<file path="src/rtl/fifo_reader_pkg.sv">
`default_nettype none
// ============================================================================
// Module      : fifo_reader_pkg
// Description : Shared defaults, skid-buffer sizing and FSM state encoding
//               for the FIFO reader.
// Revision    : 1.0 - initial release
// ============================================================================
package fifo_reader_pkg;

  localparam int unsigned DATA_WIDTH_DEFAULT = 6;
  localparam int unsigned CNT_WIDTH_DEFAULT  = 8;

  // Two entries cover the pop-to-data latency so reads can stream back to back.
  localparam int unsigned SKID_DEPTH = 2;
  localparam int unsigned SKID_CNT_W = $clog2(SKID_DEPTH + 1);

  typedef enum logic [1:0] {
    ST_IDLE   = 2'd0,
    ST_ACTIVE = 2'd1,
    ST_DRAIN  = 2'd2
  } state_e;

endpackage
`default_nettype wire

</file>
<file path="src/rtl/skid_buffer.sv">
`default_nettype none
// ============================================================================
// Module      : skid_buffer
// Description : Two-entry in-order buffer. Holds words returned by the FIFO
//               until the downstream consumer accepts them.
// Revision    : 1.0 - initial release
// ============================================================================
module skid_buffer
  import fifo_reader_pkg::*;
#(
  parameter int unsigned WIDTH = DATA_WIDTH_DEFAULT
) (
  input  logic                  clk,
  input  logic                  rst_n,
  input  logic                  push,
  input  logic                  pop,
  input  logic [WIDTH-1:0]      push_data,
  output logic [WIDTH-1:0]      pop_data,
  output logic                  empty,
  output logic                  full,
  output logic [SKID_CNT_W-1:0] count
);

  logic [WIDTH-1:0]      mem_q [SKID_DEPTH];
  logic [WIDTH-1:0]      mem_d [SKID_DEPTH];
  logic                  wr_ptr_q, wr_ptr_d;
  logic                  rd_ptr_q, rd_ptr_d;
  logic [SKID_CNT_W-1:0] count_q, count_d;
  logic                  do_push;
  logic                  do_pop;

  assign empty    = (count_q == '0);
  assign full     = (count_q == SKID_CNT_W'(SKID_DEPTH));
  assign count    = count_q;
  assign pop_data = mem_q[rd_ptr_q];

  // Next-state: a push into a full buffer is only taken when a pop frees a slot.
  always_comb begin
    do_push  = push && (!full || pop);
    do_pop   = pop && !empty;
    mem_d    = mem_q;
    wr_ptr_d = wr_ptr_q ^ do_push;
    rd_ptr_d = rd_ptr_q ^ do_pop;
    count_d  = count_q + SKID_CNT_W'(do_push) - SKID_CNT_W'(do_pop);
    if (do_push) begin
      mem_d[wr_ptr_q] = push_data;
    end
  end

  // Storage and pointer registers, cleared asynchronously.
  always_ff @(posedge clk or negedge rst_n) begin
    if (!rst_n) begin
      for (int i = 0; i < SKID_DEPTH; i++) begin
        mem_q[i] <= '0;
      end
      wr_ptr_q <= 1'b0;
      rd_ptr_q <= 1'b0;
      count_q  <= '0;
    end else begin
      mem_q    <= mem_d;
      wr_ptr_q <= wr_ptr_d;
      rd_ptr_q <= rd_ptr_d;
      count_q  <= count_d;
    end
  end

endmodule
`default_nettype wire

</file>
<file path="src/rtl/fifo_reader.sv">
`default_nettype none
// ============================================================================
// Module      : fifo_reader
// Description : Pulls words from a registered-flag FIFO and streams them
//               downstream with valid/ready, counting delivered words.
// Revision    : 1.0 - initial release
// ============================================================================
module fifo_reader
  import fifo_reader_pkg::*;
#(
  parameter int unsigned DATA_WIDTH = DATA_WIDTH_DEFAULT,
  parameter int unsigned CNT_WIDTH  = CNT_WIDTH_DEFAULT
) (
  input  logic                  clk,
  input  logic                  reset_L,
  input  logic                  enable,
  input  logic                  Fifo_Empty,
  input  logic                  Almost_Empty,
  input  logic [DATA_WIDTH-1:0] Fifo_Data_out,
  input  logic                  ready_in,
  output logic                  pop,
  output logic [DATA_WIDTH-1:0] data_out,
  output logic                  valid_out,
  output logic [CNT_WIDTH-1:0]  rd_count,
  output logic                  busy
);

  state_e                state_q, state_d;
  logic                  inflight_q, inflight_d;
  logic                  lag_q, lag_d;
  logic [CNT_WIDTH-1:0]  rd_count_q, rd_count_d;
  logic                  buf_empty;
  logic                  buf_full;
  logic [SKID_CNT_W-1:0] buf_count;
  logic                  xfer;
  logic [SKID_CNT_W-1:0] words_kept;

  skid_buffer #(
    .WIDTH (DATA_WIDTH)
  ) u_skid (
    .clk       (clk),
    .rst_n     (reset_L),
    .push      (inflight_q),
    .pop       (xfer),
    .push_data (Fifo_Data_out),
    .pop_data  (data_out),
    .empty     (buf_empty),
    .full      (buf_full),
    .count     (buf_count)
  );

  assign valid_out = !buf_empty;
  assign xfer      = valid_out && ready_in;
  assign rd_count  = rd_count_q;
  assign busy      = (state_q != ST_IDLE);

  // Pop credit and next-state logic. Buffered words are counted after this
  // cycle's transfer so a steady stream sustains one pop per cycle.
  always_comb begin
    state_d    = state_q;
    words_kept = buf_count - SKID_CNT_W'(xfer) + SKID_CNT_W'(inflight_q);
    pop        = (state_q == ST_ACTIVE) && !Fifo_Empty && !lag_q
                 && (words_kept < SKID_CNT_W'(SKID_DEPTH))
                 && !(buf_full && !xfer);
    // The FIFO's empty flag lags a pop of its last word by one cycle.
    lag_d      = pop && Almost_Empty;
    inflight_d = pop;
    rd_count_d = rd_count_q + CNT_WIDTH'(xfer);
    unique case (state_q)
      ST_IDLE:   if (enable) state_d = ST_ACTIVE;
      ST_ACTIVE: if (!enable) state_d = ST_DRAIN;
      ST_DRAIN: begin
        if (enable) begin
          state_d = ST_ACTIVE;
        end else if (!inflight_q && buf_empty) begin
          state_d = ST_IDLE;
        end
      end
      default:   state_d = ST_IDLE;
    endcase
  end

  // Control state registers, cleared asynchronously.
  always_ff @(posedge clk or negedge reset_L) begin
    if (!reset_L) begin
      state_q    <= ST_IDLE;
      inflight_q <= 1'b0;
      lag_q      <= 1'b0;
      rd_count_q <= '0;
    end else begin
      state_q    <= state_d;
      inflight_q <= inflight_d;
      lag_q      <= lag_d;
      rd_count_q <= rd_count_d;
    end
  end

endmodule
`default_nettype wire

</file>
<file path="config.mk">
export PLATFORM = asap7
export DESIGN_NAME = fifo_reader
export DESIGN_NICKNAME = d
export VERILOG_FILES = /design/src/rtl/fifo_reader_pkg.sv /design/src/rtl/skid_buffer.sv /design/src/rtl/fifo_reader.sv
export SDC_FILE = /design/constraint.sdc
export NUM_CORES = 1
export LEC_CHECK = 0
export ABC_AREA = 1
export BUFFER_PORTS_ARGS = -buffer_cell BUFx3_ASAP7_75t_R
export CORE_UTILIZATION = 42
export CORNER = BC
export CTS_BUF_LIST = BUFx8_ASAP7_75t_R BUFx16f_ASAP7_75t_R
export DETAILED_ROUTE_END_ITERATION = 10
export PLACE_DENSITY = 0.66
export SETUP_SLACK_MARGIN = 5.0
export SLEW_MARGIN = 10
export SYNTH_ARGS = -nofsm -noshare
export SYNTH_HDL_FRONTEND = slang
export SYNTH_SLANG_ARGS = --single-unit
export TNS_END_PERCENT = 30
</file>
<file path="constraint.sdc">
# times in ps, capacitances in fF
create_clock -name clk -period 170 [get_ports clk]
set_input_delay 34 -clock clk [delete_from_list [all_inputs] [get_ports clk]]
set_output_delay 34 -clock clk [all_outputs]
set_load 0.5 [all_outputs]
</file>
; ---- After elaboration in Yosys (flattened, before gate mapping)
; Cells that the tools add are included.
; W data, S select, Z words.
[word_totals]
regBits = 28
output_inout_bits = 17
wordCells = 62
input_bits = 12
[classes]
order_cmp = 4
bitwise_logic = 4
n_reduce_logical = 23
add_sub_neg = 5
n_eq_ne = 6
muxes = 11
[ops]
columns = operator, n
row1 = $mux W6, 4
row2 = $bwmux W12, 1
row3 = $logic_and A1 B1 Y1, 11
row4 = $add A8 B1 Y8, 1
row5 = $mux W2, 4
row6 = $logic_not A1 Y1, 7
row7 = $demux W6 S1, 1
row8 = $pmux W2 S3, 1
row9 = $add A2 B1 Y2, 2
row10 = $eq A2 B2 Y1 const B, 2
row11 = $ge A2 B2 Y1 const B, 2
row12 = $logic_not A2 Y1, 2
row13 = $ne A2 B2 Y1 const B, 2
row14 = $not A1 Y2, 2
row15 = $sub A2 B1 Y2, 2
row16 = $ne A3 B3 Y1 const B, 1
row17 = $reduce_and A3 Y1, 1
row18 = $eq A2 B1 Y1 const B, 1
row19 = $lt A2 B1 Y1 const B, 1
row20 = $lt A2 B2 Y1 const B, 1
row21 = $reduce_bool A2 Y1, 1
row22 = $xor A1 B1 Y1, 2
row23 = $logic_or A1 B1 Y1, 1

; ---- Longest topological paths before layout
; Gate-level depths: netlist of the first run.
[depth]
ltp_word = 9
depth_mapped = 7
ltp_nobuf = 6

; ---- Hierarchy
; From an unflattened synthesis of the first run, not the netlist that was laid out.
[unflattened]
cells_unflattened = 156
area_unflattened_um2 = 22.453
[modules_own_cells]
columns = mod, cells_each, n_inst, area_each_um2
row1 = skid_buffer, 83, 1, 11.999
row2 = fifo_reader, 73, 1, 10.454

; ---- Least setup slack after synthesis of the first run
; OpenSTA, ideal clock, no wires.
[synth_timing]
path_kind = reg2reg
from = register u_skid.count_q[0] (netlist: u_skid.count[0])
to = register u_skid.mem_q[2] (netlist name)
path_stages_with_launch = 8
synth_period_minus_slack_ps = 167.9
path_buffers = 1
arrival_time_ps = 152.6
setup_ps = 15.3
setup_slack_ps = 2.1
path_cell_list = DFFASRHQNx1 INVx4 NOR2x1 AO21x2 NOR2x2 BUFx12f NAND2x1 OAI21x1
[synth_via]
elab_chain_len = 5
elab_cells_between_ends = 7
cone_classes = eq/ne: 1 / reduce/logical: 6
[synth_lines]
columns = element, line_no
row1 = "start, declared", skid_buffer.sv:28  ; logic [SKID_CNT_W-1:0] count_q, count_d;
row2 = "start signal, assigned", skid_buffer.sv:63  ; count_q <= count_d;
row3 = $logic_not A2 Y1, skid_buffer.sv:32  ; assign empty = (count_q == '0);
row4 = $logic_not A1 Y1, fifo_reader.sv:52  ; assign valid_out = !buf_empty;
row5 = $logic_and A1 B1 Y1, fifo_reader.sv:53  ; assign xfer = valid_out && ready_in;
row6 = $logic_or A1 B1 Y1 *, skid_buffer.sv:39  ; do_push = push && (!full || pop);
row7 = $logic_and A1 B1 Y1 *, skid_buffer.sv:39
row8 = "end signal, assigned", skid_buffer.sv:60  ; mem_q <= mem_d;
row9 = "end, declared", skid_buffer.sv:24  ; logic [WIDTH-1:0] mem_q [SKID_DEPTH];
; Every way passes the cells marked *; elsewhere a longest branch is shown, timed or not.
; A chain may end at the register's enable or synchronous reset.

; ---- Worst setup path after layout of the first run
[layout_timing]
from = register u_skid.count_q[0] (netlist: u_skid.count[0])
to = output pop
[layout_via]
elab_chain_len = 8
elab_cells_between_ends = 12
cone_classes = add/sub: 2 / order compare: 1 / eq/ne: 1 / reduce/logical: 8
[layout_lines]
columns = element, line_no
row1 = $logic_not A2 Y1, skid_buffer.sv:32
row2 = $logic_not A1 Y1, fifo_reader.sv:52
row3 = $logic_and A1 B1 Y1, fifo_reader.sv:53
row4 = $sub A2 B1 Y2, fifo_reader.sv:61  ; words_kept = buf_count - SKID_CNT_W'(xfer) + SKID_CNT_W'(inflight_q);
row5 = $add A2 B1 Y2, fifo_reader.sv:61
row6 = $lt A2 B2 Y1, fifo_reader.sv:63  ; && (words_kept < SKID_CNT_W'(SKID_DEPTH))
row7 = $logic_and A1 B1 Y1, fifo_reader.sv:63
row8 = $logic_and A1 B1 Y1 *, fifo_reader.sv:64  ; && !(buf_full && !xfer);
row9 = "end, declared", fifo_reader.sv:21  ; output logic pop,
; Marks and branches as above.

==> results of run 1 <==
[sequential cells by signal, indices dropped and copies added, names as in the netlist]
signal           count
inflight_q           1
lag_q                1
rd_count             8
state_q              2
u_skid.count         2
u_skid.mem_q        12
u_skid.rd_ptr_q      1
u_skid.wr_ptr_q      1
[metal layers]
metal | up-vias | routed length (µm) | GRT usage (%)
M1 | 538 | - | -
M2 | 739 | 127 | 11.6
M3 | 52 | 179 | 11.3
M4 | 22 | 19 | 1.87
M5 | 0 | 18 | 2.35
M6 | 0 | 0 | 0
M7 | - | 0 | 0
[how the worst max path moves through the flow]
| stage | startpoint | end | slack, ps | depth (start not counted) |
|---|---|---|---|---|
| after floorplan | u_skid.count[0] | u_skid.mem_q[1] | 4 | 7 |
| after global placement | u_skid.count[0] | pop | 3 | 8 |
| after detailed placement | u_skid.count[0] | u_skid.mem_q[7] | -0.5 | 7 |
| after CTS | u_skid.count[0] | pop | -33 | 8 |
| after global routing | u_skid.count[0] | pop | -36 | 8 |
| final | u_skid.count[0] | pop | -31 | 8 |
[logic make-up (layout without fill, tap and decap cells)]
family                 Yosys count  count (layout)  share of synthesized area, %
other                            1              28                         0.204
XOR/XNOR                         8               8                          5.97
AO/OA/AOI/OAI                   27              27                          14.7
buffers and inverters           24              70                          7.47
flip-flops                      28              28                          49.4
AND/OR/NAND/NOR                 47              47                          22.2
[area by class of cell]
cell class	count	area (µm²)
fill	263	20.5
sequential	28	10.6
multi-input combinational	82	9.86
timing repair buffer	45	4.29
tap	52	1.52
tie	28	1.22
inverter	22	1.11
clock buffer	3	0.525
[layout by cell type, fill, tap and decap left out]
master,synthesis,layout
AND2x2,8,5
BUFx6f,0,6
DFFASRHQNx1,28,28
NAND2x1,13,5
OR2x2,1,1
XOR2x2,7,7
AND4x1,2,2
NAND3x1,3,3
AOI21x1,9,9
INVx5,1,2
OA21x2,2,2
AOI211x1,1,1
NOR2x1,12,12
TIEHIx1,1,28
NOR2x2,2,2
BUFx3,0,39
AND4x2,1,1
INVx1,19,18
AO21x2,1,1
OAI21x1,14,14
NOR3x1,1,1
INVx2,1,2
AND2x4,0,3
NAND2x2,3,11
XNOR2x2,1,1
OR4x1,1,1
BUFx8,0,3
[power by group through the flow]
stage          logic (mW)  clock network, mW  registers, mW
5_1_grt             0.723              0.162          0.495
6_report            0.688              0.153          0.488
3_5_place_dp        0.605                  0          0.492
4_1_cts             0.674              0.157          0.489
2_1_floorplan       0.404                  0          0.500
3_3_place_gp        0.597                  0          0.488
[repair_timing]
item	CTS	global route
pin swaps	8	4
gates resized for setup	6	3
setup buffers	10	4
endpoints found under the setup margin	19	24
==> impl_metrics.tcl, run 1 <==
set metrics [dict create \
    dr.pass1.iters 2 \
    fin_tns_setup_ps -168 \
    hpwlAfterDp_um 269 \
    grt_use_total_pct 5.58 \
    cts_root_buf "BUFx8" \
    io_pins 29 \
    cts_buffer_depth 2 \
    combinationalPowerShare_pct 51.8 \
    htreeDepth 1 \
    r2r_setup_slack_ps -13 \
    cp.buffers_inverters 4 \
    drv_cap 0 \
    grt_pass1_wl_um 623 \
    critPathMaxStageDelay_ps 43 \
    pwr-share-seq_pct 36.7 \
    cts.sinks 28 \
    timing.final.ws_setup_ps -30.5 \
    cp_top_family "buffers and inverters" \
    critPathCaptureType "output port" \
    status "complete, but fails checks" \
    hold_viol 0 \
    setup_viol 21 \
    syn2layout_area_growth_pct 35.6 \
    crit_arrival_ps 167 \
    worstPathRequired_ps 136 \
    synth_warnings 1 \
    fp.dieW_um 9.15 \
    ys_seq_area_share_pct 49.4 \
    finalWeightedCongestion 0.523 \
    worst_slew_pin_slew_ps 64.7 \
    leakage_nw 15.5 \
    r2r-start "u_skid.count[0]" \
    synth_top_area_share_pct 49.4 \
    power-per-cell-area_nw_per_um2 45600 \
    timing.final.crit_share_pct 118 \
    antenna_cells 0 \
    reg2reg_depth 10 \
    crit_chain "BUFx6f, INVx5, AOI21x1, NOR2x1, AOI21x1, OAI21x1, INVx1, BUFx3" \
    crit_path_start_kind "register" \
    fin_util_pct 58.7 \
    sw_frac_of_total_pct 35.2 \
    synth_seq_cells 28 \
    violations "setup timing" \
    num_rows 26 \
    drc 0 \
    wl_per_cell_um 1.33 \
    power_switching_uw 468 \
    fin_area_um2 29.1 \
    placedCellCount 243 \
    intPower_uw 861 \
    synth.avg_cell_area_um2 0.159 \
    antenna_left 0 \
    ys_top_cells_by_count "DFFASRHQNx1, INVx1, OAI21x1, NAND2x1, NOR2x1" \
    holdCritPathClass "input port to asynchronous set/reset pin" \
    holdWs_ps 4.71 \
    dieArea_um2 83.7 \
    finalPower_mw 1.33 \
    holdBufCountCts 0 \
    relSlewSlack_pct 79.8 \
    synth_cell_types 25 \
    die_height_um 9.15 \
    vias 1351 \
    slew_viol_final 0 \
    grt_max_degree 29 \
    max_freq_ghz 4.99 \
    yosys.area.top_type "DFFASRHQNx1" \
    start_util_pct 43.2 \
    rsz0062_at_grt "true" \
    synth_ff_type "DFFASRHQNx1" \
    yosysMostFrequentCell "DFFASRHQNx1" \
    cts_tree "built" \
    portBuffers 28 \
    clock_skew_ps 1.71 \
    dp_slack_ps -0.525 \
    synth_area_leaders "DFFASRHQNx1, OAI21x1, NAND2x1" \
    clkTransAtPathRegs_ps 14 \
    cpMostUsedCell "AOI21x1" \
    cp_max_fo 4 \
    drt-total-wl_um 345 \
    insertion_delay_ps 35 \
    cts_buffers 3 \
    final_cells 260 \
    synth_cells 135 \
    rr_endpoint "u_skid.mem_q[8]" \
    drt_iter0_drc 40 \
    place_area_um2 26.8 \
    p_clk_share_pct 11.5 \
    synthArstFlopShare_pct 100 \
    layout-drive-gt1-share_pct 41.3 \
    fin_nets 222 \
    crit_slowest_cell "DFFASRHQNx1" \
    avgViaCountPerCell 5.20 \
    syn_area_um2 21.5 \
    gr-total-overflow 0 \
    worstSetupPathType "register to output port" \
    ir_drop_uv 9280 \
    finalCriticalPeriod_ps 201 \
    first_global_vias 1384 \
    core_um2 49.7 \
]
(Power assumes the default switching activity.)
==> run 2, diff against run 1 <==
--- a/config.mk
+++ b/config.mk
@@ -9,7 +9,7 @@
 export BUFFER_PORTS_ARGS = -buffer_cell BUFx3_ASAP7_75t_R
 export CORE_UTILIZATION = 42
 export CORNER = BC
-export CTS_BUF_LIST = BUFx8_ASAP7_75t_R BUFx16f_ASAP7_75t_R
+export CTS_BUF_LIST = BUFx4_ASAP7_75t_R
 export DETAILED_ROUTE_END_ITERATION = 10
 export PLACE_DENSITY = 0.66
 export SETUP_SLACK_MARGIN = 5.0
==> impl_metrics.tcl, run 2 (synthesized netlist as in run 1, its figures left out) <==
set metrics [dict create \
    status "complete, but fails checks" \
    violations "setup timing" \
    htreeDepth 1 \
    min_path_cells 3 \
    regArea_um2 10.6 \
    timing.final.ws_setup_ps -37.4 \
    die_height_um 9.15 \
    holdCritPathClass "input port to register" \
    mostFrequentLayoutCell "BUFx3" \
    crit_slowest_cell "DFFASRHQNx1" \
    sw_frac_of_total_pct 36.1 \
    drc 0 \
    finalPower_mw 1.32 \
    antenna_left 0 \
    relSlewSlack_pct 79.6 \
    io_pins 29 \
    timing.final.crit_share_pct 122 \
    multiInputGateArea_um2 9.97 \
    worstPathRequired_ps 136 \
    dieArea_um2 83.7 \
    antenna_cells 0 \
    cts.sinks 28 \
    combinationalPowerShare_pct 54.5 \
    worst_slew_pin_slew_ps 65.4 \
    insertion_delay_ps 40 \
    hpwlAfterDp_um 269 \
    fin_nets 226 \
    clkTransAtPathRegs_ps 20 \
    wl_per_cell_um 1.34 \
    grt_max_degree 29 \
    core_um2 49.7 \
    power_switching_uw 478 \
    crit_path_start_kind "register" \
    reg2reg_depth 10 \
    rsz0062_at_grt "true" \
    layout-drive-gt1-share_pct 42.5 \
    nFillCells 262 \
    hold_viol 0 \
    finalCriticalPeriod_ps 207 \
    cpMostUsedCell "AOI21x1" \
    critPathMaxStageDelay_ps 44 \
    largest_register "u_skid.mem_q" \
    drt_iter0_drc 43 \
    p_clk_share_pct 8.5 \
    start_util_pct 43.2 \
    gr-total-overflow 0 \
    grt_pass1_wl_um 611 \
    mostFrequentLayoutCells "BUFx3, DFFASRHQNx1, TIEHIx1" \
    dr.pass1.iters 2 \
    leakage_nw 15.6 \
    cts_buffer_depth 2 \
    syn2layout_area_growth_pct 36.8 \
    intPower_uw 845 \
    crit_arrival_ps 173 \
    vias 1402 \
    grt_use_total_pct 5.45 \
    slew_viol_final 0 \
    largest_reg_flops 12 \
    critPathCaptureType "output port" \
    worstSetupPathType "register to output port" \
    setup_viol 23 \
    fin_tns_setup_ps -250 \
    fp.dieW_um 9.15 \
    power-per-cell-area_nw_per_um2 45000 \
    finalWeightedCongestion 0.523 \
    cts_buffers 3 \
    clock_skew_ps 1.92 \
    first_global_vias 1361 \
    cts_tree "built" \
    max_freq_ghz 4.82 \
    cts_root_buf "BUFx4" \
    drv_cap 0 \
    cp_max_fo 4 \
    avgViaCountPerCell 5.31 \
    crit_chain "BUFx6f, INVx5, AOI21x1, NOR2x1, AOI21x1, OAI21x1, INVx1, BUFx3" \
    ir_drop_uv 8750 \
    num_rows 26 \
    portBuffers 28 \
    pwr-share-seq_pct 37.0 \
    drt-total-wl_um 355 \
]
==> run 2: cell count changes in the layout (fill, tap and decap cells not counted) <==
| cell | change |
|---|---|
| AND2x4 | +2 |
| NAND2x2 | -1 |
| BUFx8 | -3 |
| AND2x2 | -2 |
| NAND2x1 | +1 |
| NOR2x1 | -1 |
| BUFx2 | +1 |
| BUFx4 | +3 |
| NOR2x2 | +1 |
| BUFx3 | +3 |
| INVx3 | +1 |
| INVx2 | -1 |
==> run 2: per-layer routing <==
layer	wire (µm)	track usage, %	vias to the layer above	part of all wire, %
M7	0	0	-	0
M6	0	0	0	0
M5	18	2.20	0	5.1
M4	16	1.53	22	4.5
M3	186	11.1	52	52
M2	134	11.6	782	38
M1	-	-	546	-
==> run 2: area by class of cell <==
type	count	area share [%]
Sequential cell	28	36.1
Multi-Input combinational cell	82	33.9
Timing Repair Buffer	49	15.7
Tap cell	52	5.16
Tie cell	28	4.17
Inverter	22	3.82
Clock buffer	3	1.04
==> run 2: critical path, delay by kind of cell (launching register included) <==
| family | cells | cell delay [ps] |
|---|---|---|
| DFF | 1 | 44 |
| buffers and inverters | 4 | 44 |
| AOI/OAI and AO/OA | 3 | 32 |
| and+or+nand+nor | 1 | 11 |
==> run 2: power by group through the flow <==
| stage | clock network (mW) | registers [mW] | logic [mW] |
|---|---|---|---|
| 2_1_floorplan | 0 | 0.500 | 0.404 |
| 3_3_place_gp | 0 | 0.488 | 0.597 |
| 3_5_place_dp | 0 | 0.492 | 0.605 |
| 4_1_cts | 0.116 | 0.487 | 0.666 |
| 5_1_grt | 0.122 | 0.496 | 0.755 |
| 6_report | 0.113 | 0.489 | 0.721 |
==> run 2: path summary, 6_finish.rpt <==
| path | startpoint | to | slack (ps) |
|---|---|---|---|
| min in group asynchronous | reset_L | u_skid.mem_q[9] | 8 |
| max in group asynchronous | reset_L | inflight_q | 146 |
| worst min-delay path | Fifo_Data_out[1] | u_skid.mem_q[1] | 2 |
| worst max register to register | u_skid.count[0] | u_skid.mem_q[11] | -15 |
| worst max-delay path | u_skid.count[0] | pop | -37 |
| worst min register to register | u_skid.mem_q[8] | u_skid.mem_q[8] | 38 |
==> run 2: metrics by stage <==
| step | cell area, µm² | utilization (%) | std cells | setup slack (ps) | hold WS (ps) |
|---|---|---|---|---|---|
| after floorplan | 23.0 | - | 162 | 4.19 | 17.1 |
| after global placement | 26.8 | 53.9 | 243 | 2.63 | 37.4 |
| after detailed placement | 26.8 | 53.9 | 243 | -0.525 | 37.9 |
| after CTS | 27.9 | 56.3 | 253 | -39.9 | 1.53 |
| after global routing | 29.4 | 59.2 | 264 | -44.2 | 1.42 |
| final | 29.4 | 59.2 | 264 | -37.4 | 2.08 |
==> run 2: what timing repair did <==
item,CTS,global route
pin swaps,8,6
hold buffers,1,0
setup buffers,6,11
setup endpoints to repair,19,23
hold endpoints to repair,11,0
resized for setup,6,7
==> run 3, diff against run 2 <==
--- a/config.mk
+++ b/config.mk
@@ -7,13 +7,13 @@
 export LEC_CHECK = 0
 export ABC_AREA = 1
 export BUFFER_PORTS_ARGS = -buffer_cell BUFx3_ASAP7_75t_R
+export CAP_MARGIN = 20
 export CORE_UTILIZATION = 42
 export CORNER = BC
 export CTS_BUF_LIST = BUFx4_ASAP7_75t_R
 export DETAILED_ROUTE_END_ITERATION = 10
 export PLACE_DENSITY = 0.66
 export SETUP_SLACK_MARGIN = 5.0
-export SLEW_MARGIN = 10
 export SYNTH_ARGS = -nofsm -noshare
 export SYNTH_HDL_FRONTEND = slang
 export SYNTH_SLANG_ARGS = --single-unit
==> constraint.sdc (replaced) <==
# times in ps, capacitances in fF
create_clock -name clk -period 170 [get_ports clk]
set_input_delay 8.5 -clock clk [delete_from_list [all_inputs] [get_ports clk]]
set_output_delay 8.5 -clock clk [all_outputs]
set_load 0.5 [all_outputs]
==> impl_metrics.tcl, run 3 (synthesized netlist as in run 1, its figures left out) <==
set metrics [dict create \
    status "complete, but fails checks" \
    violations "hold timing, setup timing" \
    worstSetupPathType "register to output port" \
    fin_area_um2 30.4 \
    antenna_left 0 \
    cts_root_buf "BUFx4" \
    finalWeightedCongestion 0.545 \
    drc 0 \
    dieArea_um2 83.7 \
    nFillCells 256 \
    first_global_vias 1472 \
    worst_slew_pin_slew_ps 87.1 \
    drv_cap 0 \
    intPower_uw 816 \
    gr-total-overflow 0 \
    ir_drop_uv 7690 \
    grt_use_total_pct 5.54 \
    grt.m2_usage_pct 11.4 \
    reg2reg_depth 7 \
    grtUsagem4_pct 1.29 \
    start_util_pct 43.2 \
    core_um2 49.7 \
    multiInputGateArea_um2 9.56 \
    io_pins 29 \
    setup_viol 14 \
    leakage_nw 15.7 \
    critPathCaptureType "output port" \
    fin_util_pct 61.2 \
    mostFrequentLayoutCells "BUFx3, DFFASRHQNx1, TIEHIx1" \
    htreeDepth 1 \
    avgViaCountPerCell 5.05 \
    clkTransAtPathRegs_ps 24 \
    hold_viol 3 \
    relSlewSlack_pct 72.8 \
    finalCriticalPeriod_ps 192 \
    fin_nets 246 \
    cts_buffers 3 \
    slew_viol_final 0 \
    drt_iter0_drc 23 \
    grtUsagem3_pct 11.7 \
    cp_max_fo 2 \
    mostFrequentLayoutCell "BUFx3" \
    regArea_um2 10.6 \
    power-per-cell-area_nw_per_um2 42100 \
    holdCritPathClass "input port to asynchronous set/reset pin" \
    fin_tns_setup_ps -68.9 \
    vias 1438 \
    dr.pass1.iters 2 \
    wl_per_cell_um 1.22 \
    hpwlAfterDp_um 264 \
    rsz0062_at_grt "true" \
    grt_pass1_wl_um 609 \
    sw_frac_of_total_pct 36.2 \
    busiest_layer "M3" \
    p_clk_share_pct 9.6 \
    largest_reg_flops 12 \
    timing.final.ws_setup_ps -21.8 \
    power_switching_uw 464 \
    cts.sinks 28 \
    largest_register "u_skid.mem_q" \
    timing.final.crit_share_pct 113 \
    clock_skew_ps 2.90 \
    num_rows 26 \
    insertion_delay_ps 42 \
    antenna_cells 0 \
    crit_path_start_kind "register" \
    crit_arrival_ps 183 \
    syn2layout_area_growth_pct 41.4 \
    fp.dieW_um 9.15 \
    combinationalPowerShare_pct 52.5 \
    cts_tree "built" \
    cts_buffer_depth 2 \
    pwr-share-seq_pct 37.9 \
    place_area_um2 27.2 \
    grt_max_degree 29 \
    portBuffers 28 \
    drt-total-wl_um 348 \
    holdWs_ps -0.710 \
    max_freq_ghz 5.21 \
    die_height_um 9.15 \
    worstPathRequired_ps 162 \
    layout-drive-gt1-share_pct 46.4 \
]
-- run 3: cell types whose count changed in the layout (fill, tap and decap cells not counted), moves of 4 or more --
cell,change
AND2x4,-5
BUFx3,-4
AND2x2,+5
BUFx2,+24
-- run 3: final cells by class --
class / instances / share of cell area, %
Sequential cell: 28 / 34.9
Multi-Input combinational cell: 82 / 31.5
Timing Repair Buffer: 69 / 19.7
Tap cell: 52 / 4.99
Tie cell: 28 / 4.03
Inverter: 22 / 3.55
Clock buffer: 3 / 1.01
Clock inverter: 1 / 0.240
-- run 3: path summary, 6_finish.rpt --
path	slack [ps]	end	startpoint
max	-22	pop	u_skid.count[0]
min	-0.7	u_skid.mem_q[7]	reset_L
max reg2reg	-16	rd_count[4]	u_skid.count[0]
min reg2reg	38	u_skid.mem_q[11]	u_skid.mem_q[11]
max in group asynchronous	151	rd_count[4]	reset_L
min in group clk	1	u_skid.mem_q[3]	Fifo_Data_out[3]
-- run 3: metrics by stage --
stage / worst slack [ps] / instances / power [mW]
floorplan: 4.19 / 162 / 0.903
global placement: 7.07 / 246 / 1.09
detailed placement: 5.09 / 246 / 1.10
CTS: -24.8 / 280 / 1.27
global route: -30.4 / 285 / 1.33
finish: -21.8 / 285 / 1.28
-- run 3: what timing repair did --
| item | in CTS | in global routing |
|---|---|---|
| hold endpoints to repair | 44 | 3 |
| setup endpoints to repair | 10 | 19 |
| pin swaps | 3 | 3 |
| setup buffers | 7 | 2 |
| hold buffers | 23 | 3 |
| gates resized for setup | 2 | 2 |
-- run 3: power by group through the flow --
stage | Clock, mW | Combinational (mW) | Sequential [mW]
3_5_place_dp | 0 | 0.593 | 0.505
3_3_place_gp | 0 | 0.586 | 0.502
6_report | 0.123 | 0.671 | 0.485
2_1_floorplan | 0 | 0.404 | 0.500
4_1_cts | 0.127 | 0.662 | 0.486
5_1_grt | 0.132 | 0.705 | 0.492
-- run 3: critical path, cell delays in order, from the launching register on --
cell and delay, ps:
DFFASRHQNx1 54, BUFx3 20, NOR2x1 9, NOR2x1 12, AOI21x1 13, OAI21x1 10
INVx1 10, BUFx3 13
-- run 3: layer usage --
metal | vias up | wire length [µm]
M7 | - | 0
M6 | 0 | 0
M5 | 0 | 16
M4 | 22 | 24
M3 | 70 | 179
M2 | 759 | 128
M1 | 587 | -
